## config.mk

```make
export PLATFORM = asap7
export DESIGN_NAME = state_snapshot_reader
export DESIGN_NICKNAME = d
export VERILOG_FILES = /design/src/rtl/physics_pkg.sv /design/src/rtl/rising_edge_detector.sv /design/src/rtl/state_snapshot_reader.sv
export SDC_FILE = /design/constraint.sdc
export NUM_CORES = 1
export LEC_CHECK = 0
export ABC_AREA = 1
export BUFFER_PORTS_ARGS = -buffer_cell BUFx2_ASAP7_75t_R
export CORE_AREA = 1 1 35.8 36
export CORNER = BC
export DETAILED_ROUTE_END_ITERATION = 8
export DIE_AREA = 0 0 36.8 37
export SYNTH_ARGS = -nofsm -noshare
export SYNTH_HDL_FRONTEND = slang
export SYNTH_SLANG_ARGS = --single-unit
```

## constraint.sdc

```tcl
# times in ps, capacitances in fF
create_clock -name clock_162 -period 3310 [get_ports clock_162]
set_clock_uncertainty 15 [all_clocks]
set_input_delay 496.5 -clock clock_162 [delete_from_list [all_inputs] [get_ports clock_162]]
set_output_delay 496.5 -clock clock_162 [all_outputs]
set_load 1 [all_outputs]
```

## src/rtl/physics_pkg.sv

```systemverilog
// Shared physics types and defaults for the snapshot readback path.
// Optional build macro used by the snapshot reader: SNAPSHOT_CHECKSUM_EN.
package physics_pkg;

    localparam int PHYS_SPRITES    = 4;
    localparam int PHYS_DIMENSIONS = 2;
    localparam int PHYS_WIDTH      = 32;

    // One body's vector (location or velocity) across all axes.
    typedef logic [PHYS_DIMENSIONS-1:0][PHYS_WIDTH-1:0] vec_t;

    typedef enum logic {
        IDLE   = 1'b0,
        STREAM = 1'b1
    } snap_state_t;

endpackage

```

## src/rtl/rising_edge_detector.sv

```systemverilog
// Single-cycle pulse on a 0->1 transition of a level input.
// The history register resets to 0, so an input already high when reset
// releases is reported as an edge on the first clock after release.
module rising_edge_detector (
    input  logic clock_162,
    input  logic rst,
    input  logic in,
    output logic pulse
);

    logic r_prev;

    // Remember last cycle's input level.
    always_ff @(posedge clock_162 or posedge rst) begin
        if (rst) begin
            r_prev <= 1'b0;
        end else begin
            r_prev <= in;
        end
    end

    assign pulse = in & ~r_prev;

endmodule

```

## src/rtl/state_snapshot_reader.sv

```systemverilog
// Freezes all sprite locations/velocities on a capture edge, then streams
// them one word per handshake (sprite-major; locations before velocities).
// Build macro SNAPSHOT_CHECKSUM_EN appends an XOR checksum word to each frame.
module state_snapshot_reader
    import physics_pkg::*;
#(
    parameter int SPRITES    = PHYS_SPRITES,
    parameter int DIMENSIONS = PHYS_DIMENSIONS,
    parameter int WIDTH      = PHYS_WIDTH,
    localparam int SW = (SPRITES > 1) ? $clog2(SPRITES) : 1,
    localparam int DW = (DIMENSIONS > 1) ? $clog2(DIMENSIONS) : 1,
    localparam int VW = SPRITES * DIMENSIONS * WIDTH
) (
    input  logic            clock_162,
    input  logic            rst,
    input  logic            capture,
    input  logic [VW-1:0]   locations,
    input  logic [VW-1:0]   velos,
    output logic [WIDTH-1:0] out_data,
    output logic            out_valid,
    input  logic            out_ready,
    output logic [SW-1:0]   out_sprite,
    output logic [DW-1:0]   out_dim,
    output logic            out_is_vel,
    output logic            out_last,
    output logic            busy,
    output logic [VW-1:0]   snap_loc,
    output logic [VW-1:0]   snap_vel,
    output logic            snap_valid
);

    snap_state_t      r_state;
    snap_state_t      w_state_next;

    logic             w_capture_pulse;
    logic             w_start;
    logic             w_accept;
    logic             w_data_last;
    logic             w_frame_last;

    // Word position as nested counters: sprite, then loc/vel half, then axis.
    logic [SW-1:0]    r_sprite;
    logic [DW-1:0]    r_dim;
    logic             r_is_vel;

    logic [VW-1:0]    r_snap_loc;
    logic [VW-1:0]    r_snap_vel;
    logic             r_snap_valid;

    logic [WIDTH-1:0] w_loc_words [SPRITES][DIMENSIONS];
    logic [WIDTH-1:0] w_vel_words [SPRITES][DIMENSIONS];
    logic [WIDTH-1:0] w_word;

`ifdef SNAPSHOT_CHECKSUM_EN
    logic             r_csum_phase;
    logic [WIDTH-1:0] r_xor;
`endif

    rising_edge_detector u_capture_edge (
        .clock_162 (clock_162),
        .rst       (rst),
        .in        (capture),
        .pulse     (w_capture_pulse)
    );

    // Word-addressable views of the frozen snapshot.
    generate
        for (genvar gi = 0; gi < SPRITES; gi++) begin : g_sprite
            for (genvar gj = 0; gj < DIMENSIONS; gj++) begin : g_dim
                assign w_loc_words[gi][gj] = r_snap_loc[(gi*DIMENSIONS + gj)*WIDTH +: WIDTH];
                assign w_vel_words[gi][gj] = r_snap_vel[(gi*DIMENSIONS + gj)*WIDTH +: WIDTH];
            end
        end
    endgenerate

    assign w_word      = r_is_vel ? w_vel_words[r_sprite][r_dim] : w_loc_words[r_sprite][r_dim];
    assign w_start     = (r_state == IDLE) && w_capture_pulse;
    assign w_accept    = (r_state == STREAM) && out_ready;
    assign w_data_last = (r_sprite == SW'(SPRITES - 1)) && r_is_vel
                      && (r_dim == DW'(DIMENSIONS - 1));

`ifdef SNAPSHOT_CHECKSUM_EN
    assign w_frame_last = r_csum_phase;
`else
    assign w_frame_last = w_data_last;
`endif

    // State register.
    always_ff @(posedge clock_162 or posedge rst) begin
        if (rst) begin
            r_state <= IDLE;
        end else begin
            r_state <= w_state_next;
        end
    end

    // Next-state and stream outputs; outputs are idle-zero outside STREAM.
    always_comb begin
        w_state_next = r_state;
        out_valid    = 1'b0;
        out_data     = '0;
        out_sprite   = '0;
        out_dim      = '0;
        out_is_vel   = 1'b0;
        out_last     = 1'b0;
        busy         = 1'b0;
        case (r_state)
            IDLE: begin
                if (w_capture_pulse) begin
                    w_state_next = STREAM;
                end
            end
            STREAM: begin
                busy       = 1'b1;
                out_valid  = 1'b1;
                out_data   = w_word;
                out_sprite = r_sprite;
                out_dim    = r_dim;
                out_is_vel = r_is_vel;
                out_last   = w_frame_last;
`ifdef SNAPSHOT_CHECKSUM_EN
                if (r_csum_phase) begin
                    out_data   = r_xor;
                    out_is_vel = 1'b1;
                end
`endif
                if (out_ready && w_frame_last) begin
                    w_state_next = IDLE;
                end
            end
            default: w_state_next = IDLE;
        endcase
    end

    // Advance the word position on each accepted word; rewind when idle.
    always_ff @(posedge clock_162 or posedge rst) begin
        if (rst) begin
            r_sprite <= '0;
            r_dim    <= '0;
            r_is_vel <= 1'b0;
`ifdef SNAPSHOT_CHECKSUM_EN
            r_csum_phase <= 1'b0;
`endif
        end else if (r_state == IDLE || (w_accept && w_frame_last)) begin
            r_sprite <= '0;
            r_dim    <= '0;
            r_is_vel <= 1'b0;
`ifdef SNAPSHOT_CHECKSUM_EN
            r_csum_phase <= 1'b0;
        end else if (w_accept && w_data_last) begin
            // Park the position at zero so the checksum word carries sprite 0 / dim 0 tags.
            r_sprite     <= '0;
            r_dim        <= '0;
            r_is_vel     <= 1'b0;
            r_csum_phase <= 1'b1;
`endif
        end else if (w_accept) begin
            if (r_dim == DW'(DIMENSIONS - 1)) begin
                r_dim <= '0;
                if (r_is_vel) begin
                    r_is_vel <= 1'b0;
                    r_sprite <= r_sprite + 1'b1;
                end else begin
                    r_is_vel <= 1'b1;
                end
            end else begin
                r_dim <= r_dim + 1'b1;
            end
        end
    end

`ifdef SNAPSHOT_CHECKSUM_EN
    // Running XOR of every data word handed over in the current frame.
    always_ff @(posedge clock_162 or posedge rst) begin
        if (rst) begin
            r_xor <= '0;
        end else if (r_state == IDLE) begin
            r_xor <= '0;
        end else if (w_accept && !r_csum_phase) begin
            r_xor <= r_xor ^ w_word;
        end
    end
`endif

    // Freeze live physics state only when a frame is actually started.
    always_ff @(posedge clock_162 or posedge rst) begin
        if (rst) begin
            r_snap_loc   <= '0;
            r_snap_vel   <= '0;
            r_snap_valid <= 1'b0;
        end else if (w_start) begin
            r_snap_loc   <= locations;
            r_snap_vel   <= velos;
            r_snap_valid <= 1'b1;
        end
    end

    assign snap_loc   = r_snap_loc;
    assign snap_vel   = r_snap_vel;
    assign snap_valid = r_snap_valid;

endmodule

```

==> flow_summary.ini, run 1 <==
[place]
dp.cells = 4886
placed_area_um2 = 523
portBuffers = 1067
place.gp.congestion = 0.625
place_hpwl_mm = 13.4

[route]
drc = 0
routed_wl_mm = 17.0
drt_iter0_drc = 764
via_per_inst = 7.28
wl_per_cell_um = 3.43
antenna_left = 0
first_pass_iters = 4
vias = 36000

[clocking]
htreeDepth = 1
cts-resized-gates = 0
cts_root_buf = BUFx8
post-cts-setup-buffers = 0
cts_tree = built
cts.path.max_buffers = 3
clock_latency_ps = 86
holdBufCountCts = 0
clock-sinks = 519
numCtsBuffers = 30
cts.clk_slew.worst_paths_ps = 16

[finish]
area_growth_pct = 25.7
multiInputGateArea_um2 = 190
fill_cells = 6664
nets = 5114
fin_cells = 4943
register_area_um2 = 197
final_layout_size_suffix_gt1_share_pct = 37.6
stdcell_area_um2 = 537
diodes = 0
fin_util_pct = 44.4

[yosys]
synth.area.top_cells = DFFASRHQNx1, NAND2x1, OA21x2, AOI21x1, INVx1
syn_area_um2 = 427
yosysWarningCount = 1
syn_inst = 3172
ys_seq_area_share_pct = 46.1
avgSynthCellArea_um2 = 0.135
synth_top_area_share_pct = 46.1
synth_cell_types = 20
synth-seq-cells = 519
synth_top_area_cell = DFFASRHQNx1

[sta]
finalSetupViolations = 0
slew_violations = 170
timing.final.crit_share_pct = 32.9
relSlewSlack_pct = -30.4
finalSetupTns_ps = 0
rsz0062_at_grt = false
fmax_mhz = 919
worst_pin_slew_ps = 417
hold_viol = 0
period_needed_ps = 1088

[critical_path]
cp_data_required_time_ps = 2799
max_stage_delay_ps = 75
reg2reg_depth = 5
reg2reg_to = snap_loc[23]
crit_path_end_kind = output pin
crit_arrival_ps = 577
reg2reg_slack_ps = 2768
cp_cell_sequence = BUFx3 -> BUFx6f -> BUFx3 -> AOI21x1 -> OAI21x1 -> AOI21x1 -> NAND2x1 -> NAND2x1 -> BUFx2
critPathLaunch = r_sprite[0]
cp_max_fo = 85
r2r_start = r_state
crit_slowest_cell = BUFx3
start_kind = flip-flop
crit_type = reg -> out
setup.worst_path.end = out_data[10]

[grt]
grt_pass1_wl_mm = 22.6
grt_max_degree = 131
grt_pass1_vias = 30600
grt_usage_pct = 14.3
overflow = 0

[run]
drv_cap = 0

[floorplanning]
fp.dieW_um = 36.8
start_util_pct = 35.3
rows = 129
die_y_um = 37
ios = 1068
core_um2 = 1210
die-area_um2 = 1360

[outcome]
outcome = complete, but fails checks
violations = max-slew violations

[pwr]
leakagePower_nw = 269
max-vdd-ir-drop_uv = 851
power.density_nw_per_um2 = 3270

[hold_path]
hp-start = snap_valid
worstHoldPathType = reg -> reg
==> state kept, by name (all words and copies together), names as in the netlist <==
signal                 flops
r_is_vel                   1
r_sprite                   2
snap_valid                 1
u_capture_edge.r_prev      1
snap_loc                 256
r_state                    1
r_dim                      1
snap_vel                 256
==> cell usage in the layout, fill, tap and decap left out, types with 2 or more instances in the layout <==
| cell | netlist | routed |
|---|---|---|
| AO21x1 | 67 | 67 |
| INVx4 | 0 | 2 |
| OA21x2 | 513 | 513 |
| INVx5 | 0 | 2 |
| NOR2x1 | 8 | 8 |
| TIEHIx1 | 1 | 519 |
| AOI21x1 | 385 | 385 |
| INVx1 | 518 | 516 |
| BUFx12 | 0 | 7 |
| BUFx6f | 3 | 20 |
| DFFASRHQNx1 | 519 | 519 |
| OAI21x1 | 128 | 128 |
| INVx3 | 0 | 6 |
| BUFx8 | 0 | 8 |
| NAND2x1 | 739 | 739 |
| AND2x2 | 66 | 66 |
| BUFx2 | 141 | 1070 |
| BUFx3 | 68 | 8 |
| BUFx16f | 0 | 31 |
==> cell families after synthesis <==
kind of cell / after synthesis / synth area share [%]
compound gates: 1093 / 27.6
simple gates: 816 / 16.8
buf+inv: 743 / 9.51
flops: 519 / 46.1
other cells: 1 / 0.0102
==> cells in the mapped netlist <==
master	count
NAND2x1	739
AND3x1	1
INVx2	3
BUFx3	68
INVx1	518
AND2x2	66
BUFx5	3
OAI21x1	128
DFFASRHQNx1	519
OA21x2	513
AOI21x1	385
NAND2x2	1
BUFx6f	3
NOR2x1	8
AO21x1	67
NAND3x2	1
BUFx4f	5
TIEHIx1	1
BUFx2	141
BUFx4	2
==> routing by layer <==
metal | part of all wire, % | vias up | wire length, µm | track usage, %
M4 | 15 | 675 | 2610 | 7.47
M1 | - | 12200 | - | -
M5 | 5.4 | 12 | 922 | 4.02
M6 | 0.035 | 2 | 6 | 0
M7 | 0 | - | 0 | 0
M3 | 45 | 3076 | 7690 | 27.5
M2 | 34 | 20000 | 5740 | 31.7
==> stage by stage <==
step | hold WS [ps] | power [W] | worst slack (ps)
floorplan | 21.0 | 0.00123 | 1799
global placement | 22.6 | 0.00155 | 2406
detailed placement | 22.1 | 0.00156 | 2407
CTS | 22.4 | 0.00175 | 2301
global route | 23.4 | 0.00181 | 2235
finish | 22.9 | 0.00176 | 2222
==> report_power, final <==
group / switching, W / leakage [nW] / total (W) / internal, W
sequential: 0.000158 / 64.3 / 0.000587 / 0.000429
combinational: 0.000506 / 192 / 0.000973 / 0.000467
clock: 0.0000905 / 12.6 / 0.000197 / 0.000106
total: 0.000754 / 269 / 0.00176 / 0.00100
==> worst min path at each step <==
stage	end	slack (ps)	depth (start not counted)
floorplan	snap_valid	21	1
global placement	snap_valid	23	1
detailed placement	snap_valid	22	1
CTS	snap_valid	22	1
global route	snap_valid	23	1
finish	snap_valid	23	1
==> cell type report <==
class,count,share of cell area (%)
multi-input combinational,1909,35.3
clock inverter,8,0.171
tap,323,1.75
tie,519,4.23
timing repair buffer,1098,15.3
sequential,519,36.6
inverter,521,4.28
clock buffer,46,2.28
==> worst max-delay path, delay by kind of cell (launching register included) <==
| family | cells | cell delay, ps |
|---|---|---|
| DFF | 1 | 40 |
| AOI/OAI and AO/OA | 3 | 55 |
| buffers and inverters | 4 | 186 |
| and+or+nand+nor | 2 | 34 |
No activity file was read; power rests on OpenSTA's default activity.
==> inputs of run 2 (changes only) <==
Settings changed: CORE_AREA 1 1 35.8 36 to 1 1 35 35.2, DIE_AREA 0 0 36.8 37 to 0 0 36 36.2.
Clock period 3310 ps to 1060 ps, I/O delays scaled along.
==> run 2 against run 1 <==
Cell area decreased by 0.24%. Die area is 4.3% lower. Sequential power rose to 3.1 times the previous value. Wire length barely moved. Cell count decreased by 0.12%. The flow still finishes with violations (max-slew violations). Worst hold slack improved by 0.43 ps.
==> flow_summary.ini, run 2 (synthesis gave the netlist of run 1 again) <==
[outcome]
outcome = complete, but fails checks
violations = max-slew violations

[sta]
slew_violations = 106
period_needed_ps = 755
timing.final.crit_share_pct = 71.2
relSlewSlack_pct = -17.3
hold_viol = 0
rsz0062_at_grt = false
finalSetupTns_ps = 0
fmax_mhz = 1320
worst_pin_slew_ps = 375
finalSetupViolations = 0

[pwr]
swShare_pct = 43.1
power.internal_w = 0.00310
p_switching_w = 0.00235
p_seq_share_pct = 33.6
leakagePower_nw = 268
p_clk_share_pct = 10.7
power.density_nw_per_um2 = 10200
max-vdd-ir-drop_uv = 3340
pwr-share-comb_pct = 55.7

[route]
dr_wl_m4_mm = 2.53
route.m3.wl_mm = 7.48
antenna_left = 0
first_pass_iters = 4
drt_iter0_drc = 665
drc = 0
drt-m2-wl_mm = 5.87
via_per_inst = 7.29
routed_wl_mm = 17.0
vias = 36000
wl_per_cell_um = 3.43

[clocking]
numCtsBuffers = 29
htreeDepth = 1
cts.clk_slew.worst_paths_ps = 15
clock_latency_ps = 81
clock-sinks = 519
cts.path.max_buffers = 3
cts_root_buf = BUFx8
post-cts-setup-buffers = 0
cts_tree = built
holdBufCountCts = 0
cts-resized-gates = 0

[critical_path]
crit_type = reg -> out
cp_data_required_time_ps = 886
cp_max_fo = 58
start_kind = flip-flop
max_stage_delay_ps = 78
cpLargestDelayFamily = buffers and inverters
reg2reg_to = snap_vel[123]
crit_arrival_ps = 581
r2r_start = r_state
crit_slowest_cell = BUFx3
crit_path_end_kind = output pin
cp_num_buf_inv = 5
reg2reg_depth = 4
reg2reg_slack_ps = 546
cp_cell_sequence = BUFx3 -> BUFx6f -> BUFx16f -> BUFx3 -> AOI21x1 -> OAI21x1 -> AOI21x1 -> NAND2x1 -> NAND2x1 -> BUFx2

[floorplanning]
die-area_um2 = 1300
fp.dieW_um = 36
core_um2 = 1160
rows = 126
die_y_um = 36.2
start_util_pct = 37.0
ios = 1068

[hold_path]
worstHoldEndpoint = snap_valid
hp-start = snap_valid
worstHoldPathType = reg -> reg
worstHoldPathCells = 1

[place]
portBuffers = 1067
placed_area_um2 = 523
place.gp.congestion = 0.629
place_hpwl_mm = 13.4

[finish]
fill_cells = 6448
diodes = 0
area_growth_pct = 25.4
stdcell_area_um2 = 536
final_common_cell = BUFx2
final_cell_mix = BUFx2, NAND2x1, DFFASRHQNx1, TIEHIx1, INVx1
register_area_um2 = 197
multiInputGateArea_um2 = 190
final_layout_size_suffix_gt1_share_pct = 37.6
nets = 5118

[grt]
grt_pass1_wl_mm = 22.6
grt_pass1_vias = 30200
grt_max_degree = 132
overflow = 0
grt_usage_pct = 15.0

[run]
drv_cap = 0
[run 2: changes by cell type in the layout (fill, tap and decap cells not counted), moves of 2 or more]
| cell | change |
|---|---|
| BUFx3 | +11 |
| INVx4 | +2 |
| BUFx6f | -6 |
| INVx3 | -3 |
| BUFx16f | -2 |
[run 2: cell type report]
type | count | area share (%)
Clock buffer | 43 | 2.12
Clock inverter | 7 | 0.112
Inverter | 521 | 4.30
Multi-Input combinational cell | 1909 | 35.4
Sequential cell | 519 | 36.7
Tap cell | 316 | 1.72
Tie cell | 519 | 4.24
Timing Repair Buffer | 1103 | 15.4
[run 2: worst max-delay path by stage]
stage                    to  slack [ps]         from  depth (start not counted)
2_1_floorplan         r_dim         388          rst                          1
3_5_place_dp   out_data[29]         451  r_sprite[0]                          9
6_report       out_data[17]         305  r_sprite[0]                         10
4_1_cts        out_data[29]         363  r_sprite[0]                          9
3_3_place_gp   out_data[28]         439  r_sprite[0]                          9
5_1_grt        out_data[17]         305  r_sprite[0]                         10
[run 2: worst reg2reg max path, delay by kind of cell (launching register included)]
kind,cells,stage delay [ps]
buffers and inverters,2,253
and+or+nand+nor,1,110
DFF,1,83
AOI/OAI and AO/OA,1,39
[run 2: through the flow]
stage | utilization, % | setup slack, ps | total power, W | hold WS (ps) | std cells
after floorplan | - | 388 | 0.00382 | 21.0 | 3690
after global placement | 45.3 | 439 | 0.00484 | 22.4 | 4884
after detailed placement | 45.3 | 451 | 0.00485 | 22.6 | 4884
after CTS | 46.3 | 363 | 0.00543 | 23.0 | 4934
after global routing | 46.4 | 305 | 0.00561 | 24.8 | 4937
final | 46.4 | 305 | 0.00545 | 23.4 | 4937
[run 2: routing by layer]
metal  part of all wire (%)  vias up  global-route usage [%]
M1                        -    12200                       -
M2                       35    20100                    33.1
M3                       44     2962                    27.8
M4                       15      684                    7.87
M5                      6.3       12                    5.32
M6                    0.012        4                       0
M7                        0        -                       0
[run 2: power by group through the flow]
| stage | Sequential, W | Clock (W) | Combinational, W |
|---|---|---|---|
| after floorplan | 0.00174 | 0 | 0.00208 |
| after global placement | 0.00184 | 0 | 0.00299 |
| after detailed placement | 0.00184 | 0 | 0.00301 |
| after CTS | 0.00182 | 0.000587 | 0.00302 |
| after global routing | 0.00185 | 0.000608 | 0.00315 |
| final | 0.00183 | 0.000583 | 0.00303 |
==> inputs of run 3 (changes only) <==
Clock period 1060 ps to 730 ps, I/O delays scaled along.
==> run 3 against run 2 <==
The run still ends with max-slew violations unresolved. Non-clock buffer count is 10 higher. Sequential share of layout area is 0.14 points lower. Wire length fell by 0.15%. Die area stayed put. Clock power increased by 48%. Via count decreased by 0.39%. Sequential power increased by 47%. Register-to-register slack worse by 210 ps. Cell count increased by 0.26%. Critical path depth fell by 2. Critical path type unchanged.
==> flow_summary.ini, run 3 (synthesis gave the netlist of run 1 again) <==
[clocking]
cts-resized-gates = 0
clock-sinks = 519
cts.path.max_buffers = 3
cts_tree = built
numCtsBuffers = 29
clock_latency_ps = 81
post-cts-setup-buffers = 0
cts.clk_slew.worst_paths_ps = 15
holdBufCountCts = 0
cts_root_buf = BUFx8
htreeDepth = 1

[floorplanning]
core_um2 = 1160
die-area_um2 = 1300
start_util_pct = 37.0
fp.dieW_um = 36
rows = 126
ios = 1068
die_y_um = 36.2

[outcome]
outcome = complete, but fails checks
violations = max-slew violations

[route]
routed_wl_mm = 16.9
via_per_inst = 7.24
drt-m2-wl_mm = 5.81
wl_per_cell_um = 3.42
vias = 35800
route.m3.wl_mm = 7.56
drc = 0
dr_wl_m4_mm = 2.51
antenna_left = 0
drt_iter0_drc = 817
first_pass_iters = 4

[critical_path]
reg2reg_depth = 5
crit_type = reg -> out
max_stage_delay_ps = 112
r2r_start = r_state
path_common_cell = AOI21x1
reg2reg_slack_ps = 335
reg2reg_to = snap_vel[59]
crit_arrival_ps = 485
crit_path_end_kind = output pin
crit_slowest_cell = DFFASRHQNx1
cp_max_fo = 60
start_kind = flip-flop
cp_cell_sequence = INVx5 -> BUFx6f -> AOI21x1 -> AOI21x1 -> AOI21x1 -> NAND2x1 -> NAND2x1 -> BUFx2
cp_data_required_time_ps = 606

[pwr]
p_seq_share_pct = 33.9
p_clk_share_pct = 10.9
power.density_nw_per_um2 = 14700
p_switching_w = 0.00341
max-vdd-ir-drop_uv = 4010
finalPower_w = 0.00792
pwr-share-comb_pct = 55.2
swShare_pct = 43.1
leakagePower_nw = 271
power.internal_w = 0.00451

[hold_path]
worstHoldEndpoint = u_capture_edge.r_prev
hp-start = capture
worstHoldPathType = in -> reg
worstHoldPathCells = 1

[grt]
grt_max_degree = 133
grt_usage_pct = 14.9
grt_pass1_vias = 30500
overflow = 0
grt_pass1_wl_mm = 22.6

[sta]
period_needed_ps = 609
finalSetupTns_ps = 0
finalSetupViolations = 0
rsz0062_at_grt = false
timing.final.crit_share_pct = 83.5
hold_ws_ps = 14.7
relSlewSlack_pct = -4.22
slew_violations = 24
hold_viol = 0
worst_pin_slew_ps = 334
fmax_mhz = 1640

[finish]
area_growth_pct = 25.9
final_layout_size_suffix_gt1_share_pct = 37.8
fin_cells = 4950
final_common_cell = BUFx2
nets = 5128
final_cell_mix = BUFx2, NAND2x1, DFFASRHQNx1, TIEHIx1, INVx1
diodes = 0
fill_cells = 6475
fin_util_pct = 46.6

[place]
place.gp.congestion = 0.668
place_hpwl_mm = 13.5
dp.cells = 4892
portBuffers = 1067

[run]
drv_cap = 0
[run 3: cell types whose count changed in the layout (fill, tap and decap cells not counted), sizes merged]
cell,before,now
BUF,1146,1156
INV,528,531
[run 3: area by class of cell]
| class | count | area [µm²] | area share, % |
|---|---|---|---|
| clock buffers | 43 | 11.5 | 2.14 |
| clock inverters | 10 | 0.802 | 0.149 |
| inverters | 521 | 23.0 | 4.28 |
| multi-input cells | 1909 | 190 | 35.3 |
| flip-flops and latches | 519 | 197 | 36.6 |
| well taps | 316 | 9.21 | 1.71 |
| tie cells | 519 | 22.7 | 4.22 |
| repair buffers | 1113 | 84.2 | 15.7 |
[run 3: power groups by stage]
stage	Combinational [W]	Sequential, W	Clock [W]
floorplan	0.00302	0.00253	0
global placement	0.00431	0.00270	0
detailed placement	0.00434	0.00270	0
CTS	0.00435	0.00267	0.000867
global route	0.00457	0.00271	0.000897
finish	0.00437	0.00269	0.000862
[run 3: layer usage]
layer,part of all wire (%),track usage (%),up-vias
M1,-,-,12200
M2,34,32.7,19900
M3,45,28.2,3073
M4,15,7.86,654
M5,6.2,5.15,8
M6,0.012,0,2
M7,0,0,-
[run 3: stage by stage]
step                      setup slack, ps  instance area, µm²
after floorplan                       108                 450
after global placement                229                 524
after detailed placement              227                 524
after CTS                             138                 536
after global routing                  101                 538
final                                 121                 538
[run 3: critical path: cells and delay by family, from the launching register on]
family	cells	cell delay (ps)
AOI/OAI and AO/OA	3	46
DFF	1	112
buffers and inverters	3	140
and+or+nand+nor	2	34
[run 3: worst max path at each step]
stage / depth (start not counted) / start / to
after floorplan: 1 / rst / r_dim
after global placement: 8 / r_sprite[1] / out_data[19]
after detailed placement: 8 / r_sprite[1] / out_data[19]
after CTS: 8 / r_sprite[1] / out_data[19]
after global routing: 8 / r_sprite[1] / out_data[15]
final: 8 / r_sprite[1] / out_data[15]
